This design was run with modified .lib files in place of the original ASAP7 PDK's. Gate delays, capacitances and power were changed (see the excerpt below), so these are not the results of the original ASAP7. The PDK's .lef, .gds and wire RC files are unchanged.

**src/rtl/pipeline_pkg.sv**
```systemverilog
// Shared pipeline types: MEM/WB register layout, long-latency writeback
// entry, ResultSrc encodings and a register one-hot helper.
package pipeline_pkg;

  localparam int unsigned PL_XLEN = 32;

  localparam logic [1:0] RES_ALU  = 2'b00;
  localparam logic [1:0] RES_LOAD = 2'b01;
  localparam logic [1:0] RES_PC4  = 2'b10;
  localparam logic [1:0] RES_IMM  = 2'b11;

  typedef struct packed {
    logic [PL_XLEN-1:0] ALUResult;
    logic [PL_XLEN-1:0] load_data;
    logic [PL_XLEN-1:0] PCPlus4;
    logic [PL_XLEN-1:0] ImmExt;
    logic [1:0]         ResultSrc;
    logic [4:0]         Rd;
    logic               RegWrite;
  } memwb_t;

  typedef struct packed {
    logic [4:0]         rd;
    logic [PL_XLEN-1:0] data;
  } ll_wb_t;

  // One-hot register mask for a 5-bit register index.
  function automatic logic [31:0] reg_onehot(input logic [4:0] r);
    logic [31:0] m;
    m    = '0;
    m[r] = 1'b1;
    return m;
  endfunction

endpackage

```
**src/rtl/mux4.sv**
```systemverilog
// Generic 4:1 multiplexer.
// Ports: d0_i..d3_i data inputs, sel_i 2-bit select, y_o selected data.
module mux4 #(
  parameter int unsigned W = 32
) (
  input  logic [W-1:0] d0_i,
  input  logic [W-1:0] d1_i,
  input  logic [W-1:0] d2_i,
  input  logic [W-1:0] d3_i,
  input  logic [1:0]   sel_i,
  output logic [W-1:0] y_o
);

  always_comb begin
    y_o = d0_i;
    unique case (sel_i)
      2'd0:    y_o = d0_i;
      2'd1:    y_o = d1_i;
      2'd2:    y_o = d2_i;
      default: y_o = d3_i;
    endcase
  end

endmodule

```
**src/rtl/wb_fifo.sv**
```systemverilog
// Synchronous FIFO of long-latency writeback entries.
// Ports: clk_i, reset_i (sync, active-high); push_i/push_data_i enqueue;
// pop_i dequeue; head_o oldest entry; full_o/empty_o/count_o status;
// valid_o/entries_o raw storage with per-slot occupancy for pending tracking.
module wb_fifo
  import pipeline_pkg::*;
#(
  parameter int unsigned DEPTH = 4
) (
  input  logic                       clk_i,
  input  logic                       reset_i,
  input  logic                       push_i,
  input  ll_wb_t                     push_data_i,
  input  logic                       pop_i,
  output ll_wb_t                     head_o,
  output logic                       full_o,
  output logic                       empty_o,
  output logic [$clog2(DEPTH):0]     count_o,
  output logic [DEPTH-1:0]           valid_o,
  output ll_wb_t [DEPTH-1:0]         entries_o
);

  localparam int unsigned PTR_W = $clog2(DEPTH);
  localparam int unsigned CNT_W = PTR_W + 1;

  ll_wb_t [DEPTH-1:0] mem_q;
  logic   [PTR_W-1:0] wr_ptr_q, rd_ptr_q;
  logic   [CNT_W-1:0] count_q;
  logic               do_push, do_pop;

  assign full_o    = (count_q == CNT_W'(DEPTH));
  assign empty_o   = (count_q == '0);
  assign do_push   = push_i & ~full_o;
  assign do_pop    = pop_i & ~empty_o;
  assign head_o    = mem_q[rd_ptr_q];
  assign count_o   = count_q;
  assign entries_o = mem_q;

  // Pointers wrap naturally since DEPTH is a power of two.
  always_ff @(posedge clk_i) begin
    if (reset_i) begin
      wr_ptr_q <= '0;
      rd_ptr_q <= '0;
      count_q  <= '0;
    end else begin
      if (do_push) wr_ptr_q <= wr_ptr_q + PTR_W'(1);
      if (do_pop)  rd_ptr_q <= rd_ptr_q + PTR_W'(1);
      case ({do_push, do_pop})
        2'b10:   count_q <= count_q + CNT_W'(1);
        2'b01:   count_q <= count_q - CNT_W'(1);
        default: count_q <= count_q;
      endcase
    end
  end

  // Payload storage needs no reset; occupancy is tracked by count_q.
  always_ff @(posedge clk_i) begin
    if (do_push) mem_q[wr_ptr_q] <= push_data_i;
  end

  // Slot i is live when its distance from the read pointer is below count.
  always_comb begin
    valid_o = '0;
    for (int i = 0; i < int'(DEPTH); i++) begin
      valid_o[i] = ({1'b0, PTR_W'(PTR_W'(i) - rd_ptr_q)} < count_q);
    end
  end

endmodule

```
**src/rtl/wb_arbiter_stage.sv**
```systemverilog
// Writeback stage arbitrating one register-file write port between the
// in-order pipeline and NLL long-latency result channels buffered in a FIFO.
// Optional macro WB_BYPASS_EN: lets an LL result write the port directly
// when the FIFO is empty and the port is otherwise idle.
// Ports: clk, reset (sync, active-high); inputs/inputs_valid MEM/WB slot;
// ll_valid/ll_rd/ll_data LL channels, ll_ready acceptance; RegWriteW/RdW/
// ResultW write port; StallW pipeline write refused; pending_mask registers
// targeted by buffered entries; ll_count FIFO occupancy.
module wb_arbiter_stage
  import pipeline_pkg::*;
#(
  parameter int unsigned XLEN       = 32,
  parameter int unsigned NLL        = 2,
  parameter int unsigned DEPTH      = 4,
  parameter int unsigned STARVE_MAX = 8
) (
  input  logic                   clk,
  input  logic                   reset,
  input  memwb_t                 inputs,
  input  logic                   inputs_valid,
  input  logic [NLL-1:0]         ll_valid,
  input  logic [NLL*5-1:0]       ll_rd,
  input  logic [NLL*XLEN-1:0]    ll_data,
  output logic [NLL-1:0]         ll_ready,
  output logic                   RegWriteW,
  output logic [4:0]             RdW,
  output logic [XLEN-1:0]        ResultW,
  output logic                   StallW,
  output logic [31:0]            pending_mask,
  output logic [$clog2(DEPTH):0] ll_count
);

  localparam int unsigned CNT_W = $clog2(DEPTH) + 1;
  localparam int unsigned AGE_W = $clog2(STARVE_MAX + 1);

  ll_wb_t               fifo_head, push_entry;
  ll_wb_t [DEPTH-1:0]   fifo_entries;
  logic   [DEPTH-1:0]   fifo_valid;
  logic                 fifo_full, fifo_empty;
  logic   [CNT_W-1:0]   fifo_count;
  logic                 push, pop, bypass;

  logic                 pipe_wr, force_drain;
  logic   [PL_XLEN-1:0] pipe_result;

  logic                 ll_any;
  logic   [NLL-1:0]     ll_sel_oh;
  logic   [4:0]         ll_sel_rd;
  logic   [XLEN-1:0]    ll_sel_data;

  logic   [AGE_W-1:0]   age_q, age_d;

  assign pipe_wr     = inputs_valid & inputs.RegWrite & (inputs.Rd != 5'd0);
  assign force_drain = ~fifo_empty & (age_q == AGE_W'(STARVE_MAX));

  mux4 #(.W(PL_XLEN)) u_result_mux (
    .d0_i  (inputs.ALUResult),
    .d1_i  (inputs.load_data),
    .d2_i  (inputs.PCPlus4),
    .d3_i  (inputs.ImmExt),
    .sel_i (inputs.ResultSrc),
    .y_o   (pipe_result)
  );

  // Fixed priority: scanning downwards lets the lowest valid index win.
  always_comb begin
    ll_any      = 1'b0;
    ll_sel_oh   = '0;
    ll_sel_rd   = '0;
    ll_sel_data = '0;
    for (int i = int'(NLL) - 1; i >= 0; i--) begin
      if (ll_valid[i]) begin
        ll_any       = 1'b1;
        ll_sel_oh    = '0;
        ll_sel_oh[i] = 1'b1;
        ll_sel_rd    = ll_rd[i*5 +: 5];
        ll_sel_data  = ll_data[i*XLEN +: XLEN];
      end
    end
  end

  // Port arbitration: starved FIFO head > pipeline > FIFO drain > bypass.
  always_comb begin
    RegWriteW = 1'b0;
    RdW       = '0;
    ResultW   = '0;
    StallW    = 1'b0;
    ll_ready  = '0;
    pop       = 1'b0;
    push      = 1'b0;
    bypass    = 1'b0;
    if (!reset) begin
      if (force_drain) begin
        RegWriteW = 1'b1;
        RdW       = fifo_head.rd;
        ResultW   = XLEN'(fifo_head.data);
        pop       = 1'b1;
        StallW    = pipe_wr;
      end else if (pipe_wr) begin
        RegWriteW = 1'b1;
        RdW       = inputs.Rd;
        ResultW   = XLEN'(pipe_result);
      end else if (!fifo_empty) begin
        RegWriteW = 1'b1;
        RdW       = fifo_head.rd;
        ResultW   = XLEN'(fifo_head.data);
        pop       = 1'b1;
`ifdef WB_BYPASS_EN
      end else if (ll_any) begin
        RegWriteW = 1'b1;
        RdW       = ll_sel_rd;
        ResultW   = ll_sel_data;
        bypass    = 1'b1;
`endif
      end
      // No acceptance while full, even if the head pops this cycle.
      if (!fifo_full && ll_any) begin
        ll_ready = ll_sel_oh;
        push     = ~bypass & (ll_sel_rd != 5'd0);
      end
    end
  end

  assign push_entry = '{rd: ll_sel_rd, data: PL_XLEN'(ll_sel_data)};

  wb_fifo #(.DEPTH(DEPTH)) u_fifo (
    .clk_i       (clk),
    .reset_i     (reset),
    .push_i      (push),
    .push_data_i (push_entry),
    .pop_i       (pop),
    .head_o      (fifo_head),
    .full_o      (fifo_full),
    .empty_o     (fifo_empty),
    .count_o     (fifo_count),
    .valid_o     (fifo_valid),
    .entries_o   (fifo_entries)
  );

  // Head age: clears on pop or when empty, saturates at STARVE_MAX.
  always_comb begin
    age_d = age_q;
    if (fifo_empty || pop)                 age_d = '0;
    else if (age_q != AGE_W'(STARVE_MAX))  age_d = age_q + AGE_W'(1);
  end

  always_ff @(posedge clk) begin
    if (reset) age_q <= '0;
    else       age_q <= age_d;
  end

  always_comb begin
    pending_mask = '0;
    if (!reset) begin
      for (int i = 0; i < int'(DEPTH); i++) begin
        if (fifo_valid[i]) pending_mask = pending_mask | reg_onehot(fifo_entries[i].rd);
      end
    end
  end

  assign ll_count = reset ? '0 : fifo_count;

endmodule

```
**config.mk**
```make
export PLATFORM = asap7
export DESIGN_NAME = wb_arbiter_stage
export DESIGN_NICKNAME = d
export VERILOG_FILES = /design/src/rtl/pipeline_pkg.sv /design/src/rtl/mux4.sv /design/src/rtl/wb_fifo.sv /design/src/rtl/wb_arbiter_stage.sv
export SDC_FILE = /design/constraint.sdc
export NUM_CORES = 1
export LEC_CHECK = 0
export BC_NLDM_LIB_FILES = /design/modified/asap7sc7p5t_AO_RVT_FF_nldm_211120.lib /design/modified/asap7sc7p5t_INVBUF_RVT_FF_nldm_220122.lib /design/modified/asap7sc7p5t_OA_RVT_FF_nldm_211120.lib /design/modified/asap7sc7p5t_SIMPLE_RVT_FF_nldm_211120.lib /design/modified/asap7sc7p5t_SEQ_RVT_FF_nldm_220123.lib
export CORE_MARGIN = 1
export CORE_UTILIZATION = 55
export CORNER = BC
export DETAILED_ROUTE_END_ITERATION = 7
export DONT_BUFFER_PORTS = 1
export PLACE_DENSITY_LB_ADDON = 0.25
export SYNTH_ARGS = -nofsm -noshare
export SYNTH_HDL_FRONTEND = slang
export SYNTH_SLANG_ARGS = --single-unit
```
**constraint.sdc**
```tcl
# times in ps, capacitances in fF
create_clock -name clk -period 220 [get_ports clk]
set_input_delay 33 -clock clk [delete_from_list [all_inputs] [get_ports clk]]
set_output_delay 33 -clock clk [all_outputs]
set_load 0.5 [all_outputs]
```
**asap7_excerpts/config.mk**
```make
# From asap7/config.mk (excerpt)
# A value set with ?= is a default, which the design's own settings replace.
export DONT_USE_CELLS          = *x1p*_ASAP7* *xp*_ASAP7*
export DONT_USE_CELLS          += SDF* ICG*
export MIN_ROUTING_LAYER       ?= M2
export MIN_CLK_ROUTING_LAYER   ?= M4
export MAX_ROUTING_LAYER       ?= M7
```
**asap7_excerpts/tech.lef**
```lef
# From asap7/lef/asap7_tech_1x_201209.lef (excerpt)
LAYER M2
  TYPE ROUTING ;
  DIRECTION HORIZONTAL ;
  WIDTH 0.018 ;
  PITCH 0.045 0.036 ;
END M2
LAYER M3
  TYPE ROUTING ;
  DIRECTION VERTICAL ;
  PITCH 0.036 ;
  WIDTH 0.018 ;
END M3
LAYER M4
  TYPE ROUTING ;
  DIRECTION HORIZONTAL ;
  PITCH 0.048 ;
  WIDTH 0.024 ;
END M4
LAYER M5
  TYPE ROUTING ;
  DIRECTION VERTICAL ;
  PITCH 0.048 ;
  WIDTH 0.024 ;
END M5
LAYER M6
  TYPE ROUTING ;
  DIRECTION HORIZONTAL ;
  PITCH 0.064 ;
  WIDTH 0.032 ;
END M6
LAYER M7
  TYPE ROUTING ;
  DIRECTION VERTICAL ;
  PITCH 0.064 ;
  WIDTH 0.032 ;
  TYPE ROUTING ;
  DIRECTION VERTICAL ;
END M7
# From asap7/lef/asap7sc7p5t_28_R_1x_220121a.lef (excerpt)
SITE asap7sc7p5t
  CLASS CORE ;
  SIZE 0.054 BY 0.270 ;
END asap7sc7p5t
```
**asap7_excerpts/setRC.tcl**
```tcl
# From asap7/setRC.tcl (excerpt)
# Resistance in kohm and capacitance in fF, per um of wire. Final timing uses extracted values instead.
set_layer_rc -layer M2 -resistance 4.62311E-02 -capacitance 1.84542E-01
set_layer_rc -layer M3 -resistance 3.63251E-02 -capacitance 1.53955E-01
set_layer_rc -layer M4 -resistance 2.03083E-02 -capacitance 1.89434E-01
set_layer_rc -layer M5 -resistance 1.93005E-02 -capacitance 1.71593E-01
set_layer_rc -layer M6 -resistance 1.18619E-02 -capacitance 1.76146E-01
set_layer_rc -layer M7 -resistance 1.25311E-02 -capacitance 1.47030E-01
set_wire_rc -signal -resistance 3.23151E-02 -capacitance 1.73323E-01
set_wire_rc -clock -resistance 5.13971E-02 -capacitance 1.44549E-01
```
**asap7_excerpts/modified/cells.lib**
```liberty
/* Modified .lib (not the original ASAP7 values) */
/* Excerpt of the modified library that the flow read. It holds, for a selection of cell families,
   the type with the most instances after synthesis of the first run. Some cells of the worst setup
   path after layout of the first run are included. Some of that path's arcs have their delay table,
   with only the index points near the path's slews and loads. Where several tables fit an arc's
   edges, the slowest sets its delay; tables that set no delay on this path are left out. Further
   tables are examples, with their first few index points only. Units and nominal conditions, the
   same in each file, are given once. Everything else is left out. */
/* /design/modified/asap7sc7p5t_AO_RVT_FF_nldm_211120.lib (modified) */
library (asap7sc7p5t_AO_RVT_FF_nldm_211120) {
  delay_model : table_lookup;
  capacitive_load_unit (1,ff);
  leakage_power_unit : "1pW";
  time_unit : "1ps";
  voltage_unit : "1V";
  nom_voltage : 0.77;
  lu_table_template (delay_template_7x7_x1) {
    variable_1 : input_net_transition;
    variable_2 : total_output_net_capacitance;
  }
  cell (AO21x1_ASAP7_75t_R) {
    area : 0.08748;
    leakage_power () {
      value : 69.7128;
    }
    pin (Y) {
      direction : output;
      function : "(A1 * A2) + (B)";
      max_capacitance : 46.08;
      timing () {
        related_pin : "B";
        timing_sense : positive_unate;
        timing_type : combinational;
        when : "(!A1 * A2)";
        cell_fall (delay_template_7x7_x1) {
          index_1 ("5, 10");
          index_2 ("1.44, 2.88");
          values ( \
            "19.0575, 23.267", \
            "20.2968, 24.4939" \
          );
        }
      }
    }
    pin (A1) {
      direction : input;
      capacitance : 0.657208;
    }
    pin (A2) {
      direction : input;
      capacitance : 0.672223;
    }
    pin (B) {
      direction : input;
      capacitance : 0.672531;
    }
  }
  cell (AO22x1_ASAP7_75t_R) {
    area : 0.13122;
    pin (Y) {
      direction : output;
      function : "(A1 * A2) + (B1 * B2)";
      max_capacitance : 46.08;
      timing () {
        related_pin : "A2";
        timing_sense : positive_unate;
        timing_type : combinational;
        when : "(A1 * !B1 * B2)";
        cell_fall (delay_template_7x7_x1) {
          index_1 ("20, 40, 80");
          index_2 ("0.72, 1.44");
          values ( \
            "23.2931, 25.8983", \
            "27.1791, 29.8739", \
            "32.9712, 35.8116" \
          );
        }
      }
    }
    pin (A1) {
      direction : input;
      capacitance : 0.440028;
    }
    pin (A2) {
      direction : input;
      capacitance : 0.478159;
    }
    pin (B1) {
      direction : input;
      capacitance : 0.465855;
    }
    pin (B2) {
      direction : input;
      capacitance : 0.494097;
    }
  }
}
/* /design/modified/asap7sc7p5t_INVBUF_RVT_FF_nldm_220122.lib (modified) */
library (asap7sc7p5t_INVBUF_RVT_FF_nldm_211120) {
  lu_table_template (delay_template_7x7_x1) {
    variable_1 : input_net_transition;
    variable_2 : total_output_net_capacitance;
  }
  cell (BUFx2_ASAP7_75t_R) {
    area : 0.0729;
    leakage_power () {
      value : 109.593;
    }
    pin (Y) {
      direction : output;
      function : "A";
      max_capacitance : 92.16;
    }
    pin (A) {
      direction : input;
      capacitance : 0.628976;
    }
  }
  cell (BUFx3_ASAP7_75t_R) {
    area : 0.08748;
    pin (Y) {
      direction : output;
      function : "A";
      max_capacitance : 92.16;
      timing () {
        related_pin : "A";
        timing_sense : positive_unate;
        timing_type : combinational;
        cell_rise (delay_template_7x7_x1) {
          index_1 ("10, 20, 40");
          index_2 ("1.44, 2.88, 5.76");
          values ( \
            "16.541, 18.6198, 22.2571", \
            "19.9401, 22.0437, 25.6969", \
            "24.4402, 26.6219, 30.3162" \
          );
        }
      }
    }
    pin (A) {
      direction : input;
      capacitance : 0.755929;
    }
  }
  cell (INVx1_ASAP7_75t_R) {
    area : 0.04374;
    leakage_power () {
      value : 27.7238;
    }
    pin (Y) {
      direction : output;
      function : "!A";
      max_capacitance : 46.08;
      timing () {
        related_pin : "A";
        timing_sense : negative_unate;
        timing_type : combinational;
        cell_rise (delay_template_7x7_x1) {
          index_1 ("5, 10, 20");
          index_2 ("0.72, 1.44");
          values ( \
            "4.94214, 6.82132", \
            "6.34855, 8.42151", \
            "8.33889, 11.0924" \
          );
        }
      }
    }
    pin (A) {
      direction : input;
      capacitance : 0.738413;
    }
  }
}
/* /design/modified/asap7sc7p5t_OA_RVT_FF_nldm_211120.lib (modified) */
library (asap7sc7p5t_OA_RVT_FF_nldm_211120) {
  lu_table_template (delay_template_7x7_x1) {
    variable_1 : input_net_transition;
    variable_2 : total_output_net_capacitance;
  }
  power_lut_template (power_template_7x7_x1) {
    variable_1 : input_transition_time;
    variable_2 : total_output_net_capacitance;
  }
  cell (OA21x2_ASAP7_75t_R) {
    area : 0.10206;
    leakage_power () {
      value : 82.8751;
    }
    pin (Y) {
      direction : output;
      function : "(A1 * B) + (A2 * B)";
      max_capacitance : 92.16;
      timing () {
        related_pin : "A1";
        timing_sense : positive_unate;
        timing_type : combinational;
        cell_fall (delay_template_7x7_x1) {
          index_1 ("5, 10, 20, 40");
          index_2 ("1.44, 2.88, 5.76");
          values ( \
            "15.12, 17.3322, 20.9973", \
            "16.0695, 18.2771, 21.9444", \
            "18.0267, 20.2275, 23.8679", \
            "21.1205, 23.3928, 27.1481" \
          );
        }
      }
      internal_power () {
        related_pin : "B";
        when : "(!A1 * A2)";
        rise_power (power_template_7x7_x1) {
          index_1 ("5, 10");
          index_2 ("1.44, 2.88");
          values ( \
            "0.280797, 0.293792", \
            "0.273167, 0.285299" \
          );
        }
      }
    }
    pin (A1) {
      direction : input;
      capacitance : 0.550338;
    }
    pin (A2) {
      direction : input;
      capacitance : 0.577156;
    }
    pin (B) {
      direction : input;
      capacitance : 0.566326;
    }
  }
  cell (OA31x2_ASAP7_75t_R) {
    area : 0.2187;
    pin (Y) {
      direction : output;
      function : "(A1 * B1) + (A2 * B1) + (A3 * B1)";
      max_capacitance : 92.16;
      timing () {
        related_pin : "A2";
        timing_sense : positive_unate;
        timing_type : combinational;
        cell_rise (delay_template_7x7_x1) {
          index_1 ("5, 10");
          index_2 ("1.44, 2.88");
          values ( \
            "17.3379, 19.7681", \
            "18.4739, 20.9151" \
          );
        }
      }
    }
    pin (A1) {
      direction : input;
      capacitance : 0.869405;
    }
    pin (A2) {
      direction : input;
      capacitance : 0.873238;
    }
    pin (A3) {
      direction : input;
      capacitance : 1.03123;
    }
    pin (B1) {
      direction : input;
      capacitance : 0.494986;
    }
  }
}
/* /design/modified/asap7sc7p5t_SIMPLE_RVT_FF_nldm_211120.lib (modified) */
library (asap7sc7p5t_SIMPLE_RVT_FF_nldm_250407) {
  lu_table_template (delay_template_7x7) {
    variable_1 : input_net_transition;
    variable_2 : total_output_net_capacitance;
  }
  power_lut_template (power_template_7x7) {
    variable_1 : input_transition_time;
    variable_2 : total_output_net_capacitance;
  }
  cell (AND2x2_ASAP7_75t_R) {
    area : 0.08748;
    cell_leakage_power : 72.1977;
    leakage_power () {
      value : 72.1977;
    }
    pin (Y) {
      direction : output;
      function : "(A * B)";
      max_capacitance : 92.16;
      timing () {
        related_pin : "A";
        timing_sense : positive_unate;
        timing_type : combinational;
        cell_rise (delay_template_7x7) {
          index_1 ("5, 10, 20");
          index_2 ("1.44, 2.88");
          values ( \
            "18.4713, 21.6342", \
            "19.7043, 22.8641", \
            "21.9046, 25.0812" \
          );
        }
      }
    }
    pin (A) {
      direction : input;
      capacitance : 0.463732;
    }
    pin (B) {
      direction : input;
      capacitance : 0.473149;
    }
  }
  cell (MAJx2_ASAP7_75t_R) {
    area : 0.13122;
    cell_leakage_power : 92.6681;
    leakage_power () {
      value : 92.6681;
    }
    pin (Y) {
      direction : output;
      function : "(A * B) + (A * C) + (B * C)";
      max_capacitance : 92.16;
      timing () {
        related_pin : "A";
        timing_sense : positive_unate;
        timing_type : combinational;
        cell_rise (delay_template_7x7) {
          index_1 ("5, 10");
          index_2 ("1.44, 2.88");
          values ( \
            "13.5641, 15.6626", \
            "14.743, 16.8383" \
          );
        }
      }
    }
    pin (A) {
      direction : input;
      capacitance : 0.693093;
    }
    pin (B) {
      direction : input;
      capacitance : 1.31323;
    }
    pin (C) {
      direction : input;
      capacitance : 1.13091;
    }
  }
  cell (NAND2x1_ASAP7_75t_R) {
    area : 0.08748;
    cell_leakage_power : 96.3901;
    leakage_power () {
      value : 96.3901;
    }
    pin (Y) {
      direction : output;
      function : "(!A) + (!B)";
      max_capacitance : 46.08;
      timing () {
        related_pin : "A";
        timing_sense : negative_unate;
        timing_type : combinational;
        cell_rise (delay_template_7x7) {
          index_1 ("5, 10");
          index_2 ("0.72, 1.44");
          values ( \
            "7.83249, 9.85477", \
            "9.48792, 11.5223" \
          );
        }
      }
      internal_power () {
        related_pin : "B";
        rise_power (power_template_7x7) {
          index_1 ("5, 10");
          index_2 ("0.72, 1.44");
          values ( \
            "0.292661, 0.319973", \
            "0.266924, 0.29062" \
          );
        }
      }
    }
    pin (A) {
      direction : input;
      capacitance : 0.938713;
    }
    pin (B) {
      direction : input;
      capacitance : 0.940078;
    }
  }
  cell (NOR2x1_ASAP7_75t_R) {
    area : 0.08748;
    cell_leakage_power : 49.5427;
    leakage_power () {
      value : 49.5427;
    }
    pin (Y) {
      direction : output;
      function : "(!A * !B)";
      max_capacitance : 46.08;
    }
    pin (A) {
      direction : input;
      capacitance : 0.91513;
    }
    pin (B) {
      direction : input;
      capacitance : 0.92752;
    }
  }
  cell (NOR2x2_ASAP7_75t_R) {
    area : 0.1458;
    pin (Y) {
      direction : output;
      function : "(!A * !B)";
      max_capacitance : 92.16;
      timing () {
        related_pin : "A";
        timing_sense : negative_unate;
        timing_type : combinational;
        cell_fall (delay_template_7x7) {
          index_1 ("20, 40");
          index_2 ("2.88, 5.76, 11.52, 23.04");
          values ( \
            "9.765, 12.6659, 17.8091, 27.9358", \
            "12.6064, 16.3704, 22.493, 32.7875" \
          );
        }
      }
    }
    pin (A) {
      direction : input;
      capacitance : 1.77098;
    }
    pin (B) {
      direction : input;
      capacitance : 1.87033;
    }
  }
  cell (OR2x2_ASAP7_75t_R) {
    area : 0.08748;
    cell_leakage_power : 91.8471;
    leakage_power () {
      value : 91.8471;
    }
    pin (Y) {
      direction : output;
      function : "(A) + (B)";
      max_capacitance : 92.16;
      timing () {
        related_pin : "A";
        timing_sense : positive_unate;
        timing_type : combinational;
        cell_rise (delay_template_7x7) {
          index_1 ("5, 10, 20");
          index_2 ("1.44, 2.88");
          values ( \
            "12.284, 14.3095", \
            "13.6262, 15.6465", \
            "16.1559, 18.1761" \
          );
        }
      }
    }
    pin (A) {
      direction : input;
      capacitance : 0.660237;
    }
    pin (B) {
      direction : input;
      capacitance : 0.657848;
    }
  }
  cell (XNOR2x2_ASAP7_75t_R) {
    area : 0.16038;
    cell_leakage_power : 135.841;
    leakage_power () {
      value : 135.841;
    }
    pin (Y) {
      direction : output;
      function : "(A * B) + (!A * !B)";
      max_capacitance : 92.16;
      timing () {
        related_pin : "A";
        timing_sense : non_unate;
        timing_type : combinational;
        cell_rise (delay_template_7x7) {
          index_1 ("5, 10");
          index_2 ("1.44, 2.88");
          values ( \
            "23.8456, 26.4531", \
            "25.1743, 27.788" \
          );
        }
      }
    }
    pin (A) {
      direction : input;
      capacitance : 0.909082;
    }
    pin (B) {
      direction : input;
      capacitance : 0.852046;
    }
  }
}
/* /design/modified/asap7sc7p5t_SEQ_RVT_FF_nldm_220123.lib (modified) */
library (asap7sc7p5t_SEQ_RVT_FF_nldm_220123) {
  lu_table_template (delay_template_7x7) {
    variable_1 : input_net_transition;
    variable_2 : total_output_net_capacitance;
  }
  power_lut_template (passive_power_template_7x1) {
    variable_1 : input_transition_time;
  }
  cell (DFFHQNx1_ASAP7_75t_R) {
    area : 0.2916;
    leakage_power () {
      value : 215.498;
    }
    pin (QN) {
      direction : output;
      function : "IQN";
      max_capacitance : 46.08;
    }
    pin (CLK) {
      direction : input;
      capacitance : 0.52723;
      internal_power () {
        when : "(!D * !QN)";
        fall_power (passive_power_template_7x1) {
          index_1 ("5, 10");
          values ( \
            "0.562052, 0.557515" \
          );
        }
      }
    }
    pin (D) {
      direction : input;
      capacitance : 0.627563;
    }
    ff (IQN,IQNN) {
      clocked_on : "CLK";
      next_state : "!D";
    }
  }
  cell (DFFHQNx2_ASAP7_75t_R) {
    area : 0.30618;
    pin (QN) {
      direction : output;
      function : "IQN";
      max_capacitance : 92.16;
      timing () {
        related_pin : "CLK";
        timing_sense : non_unate;
        timing_type : rising_edge;
        cell_rise (delay_template_7x7) {
          index_1 ("10, 20");
          index_2 ("2.88, 5.76, 11.52, 23.04");
          values ( \
            "34.4893, 39.236, 46.8701, 59.7461", \
            "36.4815, 41.2091, 48.8349, 61.7187" \
          );
        }
      }
    }
    pin (CLK) {
      direction : input;
      capacitance : 0.527179;
    }
    pin (D) {
      direction : input;
      capacitance : 0.627769;
    }
    ff (IQN,IQNN) {
      clocked_on : "CLK";
      next_state : "!D";
    }
  }
}
```
# results with the modified .lib
* Yosys cells after proc, flatten, opt, wreduce, memory -nomap -nowiden
Cells that the tools add are included.
Word-level totals: flip-flop bits (word level) 159, input bits 215, word-level logic and storage cells 120
Cells by class: add/sub/neg operators 9, $lt $le $gt $ge 15, equality and inequality tests 7, muxes and demuxes 53, bitwise operators 10, reductions and logical operators 14
Operator list (number):
- 32-bit 2-to-1 mux | 14
- 148-bit bitwise mux | 1
- 32-bit bitwise OR | 3
- 32-bit case mux with 3 select lines | 1
- 37-bit binary-select mux with 2-bit select | 1
- 37-bit demux with 2-bit select | 1
- 37-bit 2-to-1 mux | 2
- 5-bit 2-to-1 mux | 6
- 5-bit by 6-bit < comparator with 1-bit output (second input constant) | 4
- 1-bit demux with 5-bit select | 4
- 5-bit by 1-bit >= comparator with 1-bit output (second input constant) | 4
- 1-bit 2-to-1 mux | 17
- 2-bit by 3-bit < comparator with 1-bit output | 4
- 5-bit nonzero test | 2
- 2-bit 2-to-1 mux | 4
- 1-bit logical AND | 6
- 2-bit by 3-bit < comparator with 1-bit output (second input constant) | 2
- 3-bit case mux with 2 select lines | 1
- 1-bit AND | 5
- 2-bit by 1-bit adder with 2-bit output (second input constant) | 2
- 4-bit by 1-bit adder with 4-bit output (second input constant) | 1
- 2-bit by 1-bit equality test with 1-bit output (second input constant) | 2
- 2-bit equality test (second input constant) | 2
- 4-bit equality test (second input constant) | 1
- 15 further kinds | 18

* Logic depth before layout (Yosys ltp)
Gate-level depths: netlist of the first run.
depth after elaboration 15, mapped depth 9

* Hierarchy
A second synthesis of the first run with hierarchy kept.
Second synthesis, totals: cells, all modules 1493, area total of the unflattened synthesis 166.299 um2
Modules (own cells, without submodules):
- wb_fifo | instances 1, cells each 908, area each 107.805 um2, seq. area each 45.198 um2
- wb_arbiter_stage | instances 1, cells each 340, area each 36.086 um2, seq. area each 1.166 um2
- mux4 | instances 1, cells each 245, area each 22.409 um2, seq. area each 0.000 um2

* Worst setup path before layout of the first run
OpenSTA, ideal clock, no wires.
path kind reg2out, from register u_fifo.rd_ptr_q[0], to output port ResultW[28], arrival time 198.3 ps, data required time 187.0 ps, path slack -11.3 ps, cell stages (with the launch flop) 8, buffers on the path 3, cell sequence DFFHQNx1 BUFx2 BUFx2 BUFx2 NOR2x1 AO21x1 AO21x1 AO32x1
Between the ends: longest elaborated chain between the ends 6
RTL lines:
- start, declared | RTL line wb_fifo.sv:27 | logic [PTR_W-1:0] wr_ptr_q, rd_ptr_q;
- start signal, assigned | RTL line wb_fifo.sv:47 | if (do_pop) rd_ptr_q <= rd_ptr_q + PTR_W'(1);
- 37-bit binary-select mux with 2-bit select (*) | RTL line wb_fifo.sv:35 | assign head_o = mem_q[rd_ptr_q];
- 37-bit 2-to-1 mux (implied by the code) (*) | RTL line wb_fifo.sv:35
- 32-bit 2-to-1 mux | RTL line wb_arbiter_stage.sv:103 | end else if (!fifo_empty) begin
- 32-bit 2-to-1 mux | RTL line wb_arbiter_stage.sv:99 | end else if (pipe_wr) begin
- 32-bit 2-to-1 mux (*) | RTL line wb_arbiter_stage.sv:93 | if (force_drain) begin
- 32-bit 2-to-1 mux (*) | RTL line wb_arbiter_stage.sv:92 | if (!reset) begin
- end, declared | RTL line wb_arbiter_stage.sv:27 | output logic [XLEN-1:0] ResultW,
Mark *: on every way between the ends. The rest lies on a longest branch, timed or not. The select of a mux whose other input is x is not followed.

* Final worst setup path of the first run
from register u_fifo.rd_ptr_q[0], to output port pending_mask[3]
Between the ends: longest elaborated chain between the ends 13, elaborated cells on any way between the ends 19
RTL lines:
- 1-bit by 2-bit subtractor with 2-bit output | RTL line wb_fifo.sv:65 | valid_o[i] = ({1'b0, PTR_W'(PTR_W'(i) - rd_ptr_q)} < count_q);
- 2-bit by 3-bit < comparator with 1-bit output | RTL line wb_fifo.sv:65
- 32-bit 2-to-1 mux | RTL line wb_arbiter_stage.sv:156 | if (fifo_valid[i]) pending_mask = pending_mask | reg_onehot(fifo_entries[i].rd);
- 32-bit 2-to-1 mux | RTL line wb_arbiter_stage.sv:154 | if (!reset) begin
- 32-bit bitwise OR | RTL line wb_arbiter_stage.sv:156
- 32-bit 2-to-1 mux | RTL line wb_arbiter_stage.sv:156
- 32-bit 2-to-1 mux | RTL line wb_arbiter_stage.sv:154
- 32-bit bitwise OR | RTL line wb_arbiter_stage.sv:156
- 32-bit 2-to-1 mux | RTL line wb_arbiter_stage.sv:156
- 32-bit 2-to-1 mux | RTL line wb_arbiter_stage.sv:154
- 32-bit bitwise OR | RTL line wb_arbiter_stage.sv:156
- 32-bit 2-to-1 mux (*) | RTL line wb_arbiter_stage.sv:156
- 32-bit 2-to-1 mux (*) | RTL line wb_arbiter_stage.sv:154
- end, declared | RTL line wb_arbiter_stage.sv:29 | output logic [31:0] pending_mask,
Marked as above.

* Cells and area after synthesis of the first run, for the excerpt's cell types
Cells by type:
- NAND2x1 | number 162, area 14.172 um2
- INVx1 | number 160, area 6.998 um2
- DFFHQNx1 | number 159, area 46.364 um2
- AO21x1 | number 131, area 11.460 um2
- OA21x2 | number 127, area 12.962 um2
- AND2x2 | number 125, area 10.935 um2
- BUFx2 | number 88, area 6.415 um2
- NOR2x1 | number 48, area 4.199 um2
- OR2x2 | number 38, area 3.324 um2
- AO22x1 | number 24, area 3.149 um2
- BUFx3 | number 12, area 1.050 um2
- XNOR2x2 | number 6, area 0.962 um2
- OA31x2 | number 3, area 0.656 um2
- MAJx2 | number 1, area 0.131 um2
- other types (20) | number 340, area 40.037 um2
- total | number 1424, area 162.815 um2

* Worst setup path after layout of the first run, arc by arc
Loads are pin plus wire capacitance. Wire resistance can move a delay away from a plain table lookup.
Start of the path: path kind reg2out, launch clock arrival 81.5 ps
Arc by arc:
- DFFHQNx2 | arc CLK -> QN, edges rise -> rise, input wire delay 0.0 ps, slew at the input 16.1 ps, fanout 6, load capacitance 8.67 fF, arc delay 43.9 ps, output arrival 125.5 ps
- BUFx3 | arc A -> Y, edges rise -> rise, input wire delay 0.9 ps, slew at the input 30.3 ps, fanout 2, load capacitance 1.68 fF, arc delay 22.6 ps, output arrival 149.0 ps
- OA31x2 | arc A2 -> Y, edges rise -> rise, input wire delay 0.2 ps, slew at the input 9.4 ps, fanout 1, load capacitance 0.65 fF, arc delay 17.0 ps, output arrival 166.1 ps
- OA21x2 | arc A2 -> Y, edges rise -> rise, input wire delay 0.0 ps, slew at the input 6.7 ps, fanout 4, load capacitance 7.72 fF, arc delay 21.9 ps, output arrival 188.1 ps
- NOR2x2 | arc A -> Y, edges rise -> fall, input wire delay 1.0 ps, slew at the input 25.5 ps, fanout 8, load capacitance 7.77 fF, arc delay 15.0 ps, output arrival 204.1 ps
- AO22x1 | arc A2 -> Y, edges fall -> fall, input wire delay 1.7 ps, slew at the input 22.3 ps, fanout 1, load capacitance 0.77 fF, arc delay 23.9 ps, output arrival 229.7 ps
- AO21x1 | arc B -> Y, edges fall -> fall, input wire delay 0.1 ps, slew at the input 9.2 ps, fanout 1, load capacitance 1.64 fF, arc delay 20.6 ps, output arrival 250.3 ps
- OA21x2 | arc A1 -> Y, edges fall -> fall, input wire delay 0.4 ps, slew at the input 13.6 ps, fanout 1, load capacitance 0.72 fF, arc delay 15.7 ps, output arrival 266.4 ps
End of the path: arrival time 266.4 ps, data required time 187.0 ps, path slack -79.4 ps

# results with the modified .lib
==> results.py, run 1 <==
metrics = {
    "run": {
        "timing.max_cap.violations": 0,
    },
    "detailed_routing": {
        "detail_route.wirelength.m2_um": 1410,
        "detail-route-antenna-nets": 0,
        "detailroute.wirelength.m4_um": 603,
        "post-route-drc-count": 0,
        "detailedRoute.firstIterationViolations": 276,
        "routed_wirelength_um": 4250,
        "m3RoutedLength_um": 2020,
        "routed-via-count": 13600,
        "firstDrtPassIters": 4,
        "viasPerCell": 7.97,
        "wl_per_cell_um": 2.49,
    },
    "pwr": {
        "power.density_nw_per_um2": 32500,
        "vdd_ir_drop_max_v": 0.00932,
        "power.static_leakage_uw": 0.142,
    },
    "hold_path": {
        "min_delay_path_depth": 5,
        "hp-class": "input port to flop",
        "hold_path_startpoint": "ll_data[0]",
    },
    "place": {
        "pre_cts_slack_ps": -6.50,
        "dp_cell_count": 1487,
        "gp_congestion": 0.586,
        "io_buffer_count": 0,
        "dpl.hpwl_um": 2900,
    },
    "timing": {
        "relSlewSlack_pct": 63.2,
        "final_hold_violating_endpoints": 0,
        "finClkSkew_ps": 5.50,
        "drv_slew": 0,
        "final.period_utilization_pct": 136,
        "post-route-min-period_ps": 299,
        "worst_pin_slew_ps": 118,
        "fin_hold_ws_ps": 1.84,
        "rsz0062_at_grt": "yes",
        "maxClockFrequency_mhz": 3340,
        "timing.final.ws_setup_ps": -79.4,
        "setup_viol_count_final": 70,
    },
    "floorplan": {
        "fp.dieArea_um2": 369,
        "floorplan.rows": 63,
        "top_level_ports": 291,
        "fp.dieH_um": 19.2,
        "core_um2": 292,
        "initial_utilization_pct": 55.7,
        "die_w_um": 19.2,
    },
    "global_routing": {
        "gr-usage-m2_pct": 28.8,
        "grt_start_max_net_pins": 98,
        "grt_busiest_layer": "M2",
        "grt_first_pass_wirelength_um": 6270,
        "grt.m3_usage_pct": 26.7,
        "grt_remaining_overflow": 0,
        "globalRoutem4Util_pct": 4.88,
        "grt_total_usage_pct": 13.2,
        "grt_pass1_vias": 12400,
    },
    "layout": {
        "most-common-layout-cells": "INVx1_ASAP7_75t_R, NAND2x1_ASAP7_75t_R, BUFx2_ASAP7_75t_R",
        "final_cells": 1709,
        "area_delta_synth_final_pct": 15.1,
        "layout_commonest_cell": "INVx1_ASAP7_75t_R",
        "antennaDiodeCount": 0,
        "net_count_of_the_finished_layout": 1785,
        "drive_above_1_share_pct": 43.5,
    },
    "clocking": {
        "cts_inserted_buffers": 17,
        "cts_root_buf": "BUFx4_ASAP7_75t_R",
        "max-clock-path-buffers": 2,
        "path_clk_slew_ps": 16,
        "clk_latency_ps": 84,
        "tritoncts_num_sinks": 159,
        "tritoncts": "built",
        "htree_levels": 4,
    },
    "setup_path": {
        "launch_point_of_the_worst_path": "u_fifo.rd_ptr_q[0]$_SDFFE_PP0P_",
        "worst_r2r_path_depth": 8,
        "arrival_ps": 266,
        "criticalPathCategory": "flop to output pin",
        "cp-start-kind": "flop",
        "critical_path_data_required_time_ps": 187,
        "worst-path-max-fanout": 8,
        "timing.critical_path.to_type": "output pin",
        "crit-reg2reg-launch": "u_fifo.count_o[1]$_SDFFE_PP0P_",
    },
    "outcome": {
        "outcome": "complete, but fails checks",
        "violations_in_the_final_reports": "negative setup slack",
    },
    "logic_synthesis": {
        "post_synth.cell_area_avg_um2": 0.114,
        "async_flop_share_pct": 0,
        "synth_nets": 1639,
        "ys_warn_count": 1,
        "synth_seq_area_share_pct": 28.5,
        "postSynthCellCount": 1424,
        "synth.lib_cells_used.distinct": 34,
        "post_synth_instance_area_um2": 163,
        "ys_ff_latch": 159,
        "ys.flop_type": "DFFHQNx1_ASAP7_75t_R",
    },
}
## cells by family after synthesis
| kind of cell | count (synthesis) | synth area share, % |
|---|---|---|
| adder cells (fa/ha/maj) | 1 | 0.0806 |
| AO/OA/AOI/OAI | 513 | 34.5 |
| XOR/XNOR | 7 | 0.690 |
| buffers and inverters | 272 | 9.89 |
| AND/OR/NAND/NOR | 472 | 26.4 |
| flip-flops | 159 | 28.5 |
## through the flow
step	instance area, um^2	utilization, %	power, uW	setup TNS [ps]
finish	187	64.2	6090	-5141
floorplan	163	-	4370	0
global placement	163	55.8	4630	-41.7
global route	187	64.2	6250	-5747
CTS	185	63.3	5960	-5038
detailed placement	163	55.8	4660	-184
## area by class of cell
| cell class | instances | area [um^2] |
|---|---|---|
| Sequential cell | 159 | 46.4 |
| Multi-Input combinational cell | 1000 | 102 |
| Timing Repair Buffer | 232 | 21.7 |
| Inverter | 160 | 7.03 |
| Clock inverter | 11 | 1.95 |
| Fill cell | 1512 | 105 |
| Clock buffer | 21 | 4.59 |
| Tap cell | 126 | 3.67 |
## synthesized netlist by cell type, drive strengths merged (24+ instances only)
cell type,count,area [um^2]
AO22,24,3.15
AOI21,65,7.58
BUF,112,9.10
DFFHQN,159,46.4
AND3,50,4.61
OA21,127,13.0
AND2,135,12.4
AO21,131,11.5
AOI22,36,5.25
OR2,38,3.32
AO32,36,4.20
INV,160,7.00
NOR2,48,4.20
OA211,81,9.45
AND4,29,2.96
NAND2,164,14.5
## state kept, by name (all words and copies together) (netlist names)
register          count
u_fifo.count_o        3
u_fifo.rd_ptr_q       2
u_fifo.entries_o    148
u_fifo.wr_ptr_q       2
age_q                 4
## critical path: stages, from the launching register on
cell and delay [ps]:
DFFHQNx2_ASAP7_75t_R 44, BUFx3_ASAP7_75t_R 23, OA31x2_ASAP7_75t_R 17, OA21x2_ASAP7_75t_R 22
NOR2x2_ASAP7_75t_R 15, AO22x1_ASAP7_75t_R 24, AO21x1_ASAP7_75t_R 21, OA21x2_ASAP7_75t_R 16
## path summary, 6_finish.rpt
check	end	slack (ps)
max	pending_mask[3]	-79
min	u_fifo.entries_o[0]$_DFFE_PP_	2
max reg2reg	u_fifo.entries_o[71]$_DFFE_PP_	2
min reg2reg	u_fifo.entries_o[44]$_DFFE_PP_	30
## power breakdown
group | switching, uW | total [uW] | leakage (uW) | internal, uW
sequential | 414 | 1940 | 0.0344 | 1520
clock | 504 | 1050 | 0.00638 | 542
combinational | 1390 | 3100 | 0.101 | 1720
## per-layer routing
metal,vias to the layer above,part of all wire (%)
M7,-,0
M6,0,0.024
M5,2,5.0
M4,234,14
M3,1146,48
M2,7065,33
M1,5177,-
## what timing repair did
action,4_1_cts,5_1_grt
hold endpoints to repair,156,0
resized for setup,45,30
hold buffers,158,0
pin swaps,50,12
gates cloned,9,8
setup buffers,10,5
setup endpoints to repair,101,110
Power figures use the tool's default switching activity.
==> run 2, diff against run 1 <==
- BUFFER_PORTS_ARGS: not set -> -buffer_cell BUFx2_ASAP7_75t_R
- CORE_UTILIZATION: 55 -> 51
- DONT_BUFFER_PORTS: 1 -> not set
# results with the modified .lib
==> results.py, run 2 (synthesized netlist as in run 1, its figures left out) <==
metrics = {
    "setup_path": {
        "cp.depth": 7,
        "crit_path_max_incr_delay_ps": 47,
        "timing.critical_path.to": "ResultW[29]",
        "endpoint_of_the_most_critical_register_to_register_path": "u_fifo.entries_o[25]$_DFFE_PP_",
        "worst_r2r_path_depth": 9,
        "crit-reg2reg-launch": "u_fifo.count_o[1]$_SDFFE_PP0P_",
        "criticalPathCategory": "flop to output pin",
        "critPathSlowestCell": "DFFHQNx2_ASAP7_75t_R",
        "path_buf_inv": 3,
        "path_cells": "BUFx4f, BUFx6f, NAND2x1, OA211x2, AO21x1, AO32x1, BUFx2",
        "launch_point_of_the_worst_path": "u_fifo.rd_ptr_q[0]$_SDFFE_PP0P_",
        "arrival_ps": 286,
        "cp_top_family": "buffers and inverters",
        "critical_path_data_required_time_ps": 187,
        "worst-path-max-fanout": 20,
        "cp-start-kind": "flop",
        "timing.critical_path.to_type": "output pin",
        "rrSetupSlack_ps": -23,
    },
    "pwr": {
        "power.combinational.fraction_pct": 54.5,
        "power.density_nw_per_um2": 29000,
        "power.switching_uw": 2460,
        "power.total_uw": 6430,
        "power.static_leakage_uw": 0.178,
        "clock_power_share_pct": 15.6,
        "netSwitchingFraction_pct": 38.2,
        "vdd_ir_drop_max_v": 0.00963,
        "power.share.sequential_pct": 29.9,
        "cell_internal_pwr_uw": 3980,
    },
    "clocking": {
        "htree_levels": 4,
        "clk_latency_ps": 83,
        "cts_inserted_buffers": 17,
        "cts_root_buf": "BUFx4_ASAP7_75t_R",
        "path_clk_slew_ps": 17,
        "max-clock-path-buffers": 2,
        "tritoncts_num_sinks": 159,
        "tritoncts": "built",
    },
    "outcome": {
        "violations_in_the_final_reports": "negative setup slack",
        "outcome": "complete, but fails checks",
    },
    "timing": {
        "timing.final.ws_setup_ps": -99.2,
        "fin_hold_ws_ps": 4.29,
        "setup_viol_count_final": 205,
        "rsz0062_at_grt": "yes",
        "maxClockFrequency_mhz": 3130,
        "relSlewSlack_pct": 66.9,
        "worst_pin_slew_ps": 106,
        "post-route-min-period_ps": 319,
        "final.period_utilization_pct": 145,
        "final_hold_violating_endpoints": 0,
        "drv_slew": 0,
        "finClkSkew_ps": 5.31,
    },
    "floorplan": {
        "fp.dieArea_um2": 395,
        "top_level_ports": 291,
        "fp.dieH_um": 19.9,
        "initial_utilization_pct": 52.1,
        "core_um2": 313,
        "die_w_um": 19.9,
        "floorplan.rows": 65,
    },
    "detailed_routing": {
        "viasPerCell": 7.41,
        "firstDrtPassIters": 4,
        "routed_wirelength_um": 4790,
        "detail_route.wirelength.m2_um": 1560,
        "post-route-drc-count": 0,
        "routed-via-count": 15200,
        "detail-route-antenna-nets": 0,
        "detailroute.wirelength.m4_um": 706,
        "m3RoutedLength_um": 2310,
        "wl_per_cell_um": 2.34,
        "detailedRoute.firstIterationViolations": 308,
    },
    "global_routing": {
        "grt_first_pass_wirelength_um": 6930,
        "grt_total_usage_pct": 13.8,
        "grt_pass1_vias": 13800,
        "grt_remaining_overflow": 0,
        "grt_start_max_net_pins": 31,
    },
    "place": {
        "placed_cell_area_um2": 189,
        "pre_cts_slack_ps": -23.0,
        "gp_congestion": 0.583,
        "io_buffer_count": 290,
        "dpl.hpwl_um": 3160,
    },
    "layout": {
        "layout_commonest_cell": "BUFx2_ASAP7_75t_R",
        "antennaDiodeCount": 0,
        "cell_area_after_layout_um2": 222,
        "area_delta_synth_final_pct": 36.2,
        "net_count_of_the_finished_layout": 2120,
        "largest_register_ffs": 148,
        "most-common-layout-cells": "BUFx2_ASAP7_75t_R, INVx1_ASAP7_75t_R, DFFHQNx1_ASAP7_75t_R",
        "layout.core_utilization_pct": 70.9,
        "drive_above_1_share_pct": 56.2,
        "fillers": 1581,
        "regArea_um2": 46.4,
        "area_of_combinational_cells_with_multiple_inputs_um2": 108,
    },
    "hold_path": {
        "hp-class": "input port to flop",
    },
    "run": {
        "timing.max_cap.violations": 0,
    },
}
==> run 2: changes by cell type in the layout (fill, tap and decap cells not counted), sizes merged <==
cell,previous run,this run
BUF,253,582
AND3,51,56
OA21,129,127
INV,167,168
OA31,3,4
OR2,38,39
==> run 2: area by class of cell <==
cell class | count | share of cell area, %
Clock buffer | 20 | 1.87
Clock inverter | 12 | 0.934
Inverter | 160 | 3.17
Multi-Input combinational cell | 1005 | 48.8
Sequential cell | 159 | 20.9
Tap cell | 130 | 1.71
Timing Repair Buffer | 562 | 22.6
==> run 2: worst min-delay path, delay by kind of cell <==
kind / cells / cell delay [ps]
AOI/OAI and AO/OA: 2 / 20
buffers and inverters: 2 / 37
and+or+nand+nor: 1 / 6
==> run 2: how the worst min path moves through the flow <==
| stage | to | cells after the start | from |
|---|---|---|---|
| after floorplan | u_fifo.entries_o[40]$_DFFE_PP_ | 1 | u_fifo.entries_o[40]$_DFFE_PP_ |
| after global routing | u_fifo.entries_o[147]$_DFFE_PP_ | 5 | ll_rd[4] |
| after global placement | u_fifo.entries_o[60]$_DFFE_PP_ | 1 | u_fifo.entries_o[60]$_DFFE_PP_ |
| after detailed placement | u_fifo.entries_o[42]$_DFFE_PP_ | 1 | u_fifo.entries_o[42]$_DFFE_PP_ |
| final | u_fifo.entries_o[18]$_DFFE_PP_ | 5 | ll_data[50] |
| after CTS | u_fifo.entries_o[147]$_DFFE_PP_ | 5 | ll_rd[4] |
==> run 2: stage by stage <==
step,setup TNS [ps],std cells
3_3_place_gp,-1690,1831
4_1_cts,-6433,2030
2_1_floorplan,0,1424
3_5_place_dp,-2082,1831
6_report,-8012,2048
5_1_grt,-9175,2048
==> run 2: power groups by stage <==
stage	clock network, uW	registers (uW)	logic (uW)
final	1000	1920	3510
after global routing	1040	1950	3620
after CTS	1010	1920	3370
after detailed placement	0	1940	3040
after global placement	0	1930	3020
after floorplan	0	1880	2490
==> run 2: layer usage <==
metal	up-vias	global-route usage, %	part of all wire (%)
M1	5856	-	-
M2	7876	30.0	32
M3	1214	28.1	48
M4	227	5.05	15
M5	4	3.97	4.6
M6	2	0	0
M7	-	0	0.021
==> run 2: what timing repair did <==
action / in CTS / in global routing
setup buffers: 15 / 12
hold buffers: 133 / 0
endpoints found under the hold margin: 148 / 0
cloned: 21 / 13
pin swaps: 43 / 38
resized for setup: 142 / 118
setup endpoints to repair: 222 / 201
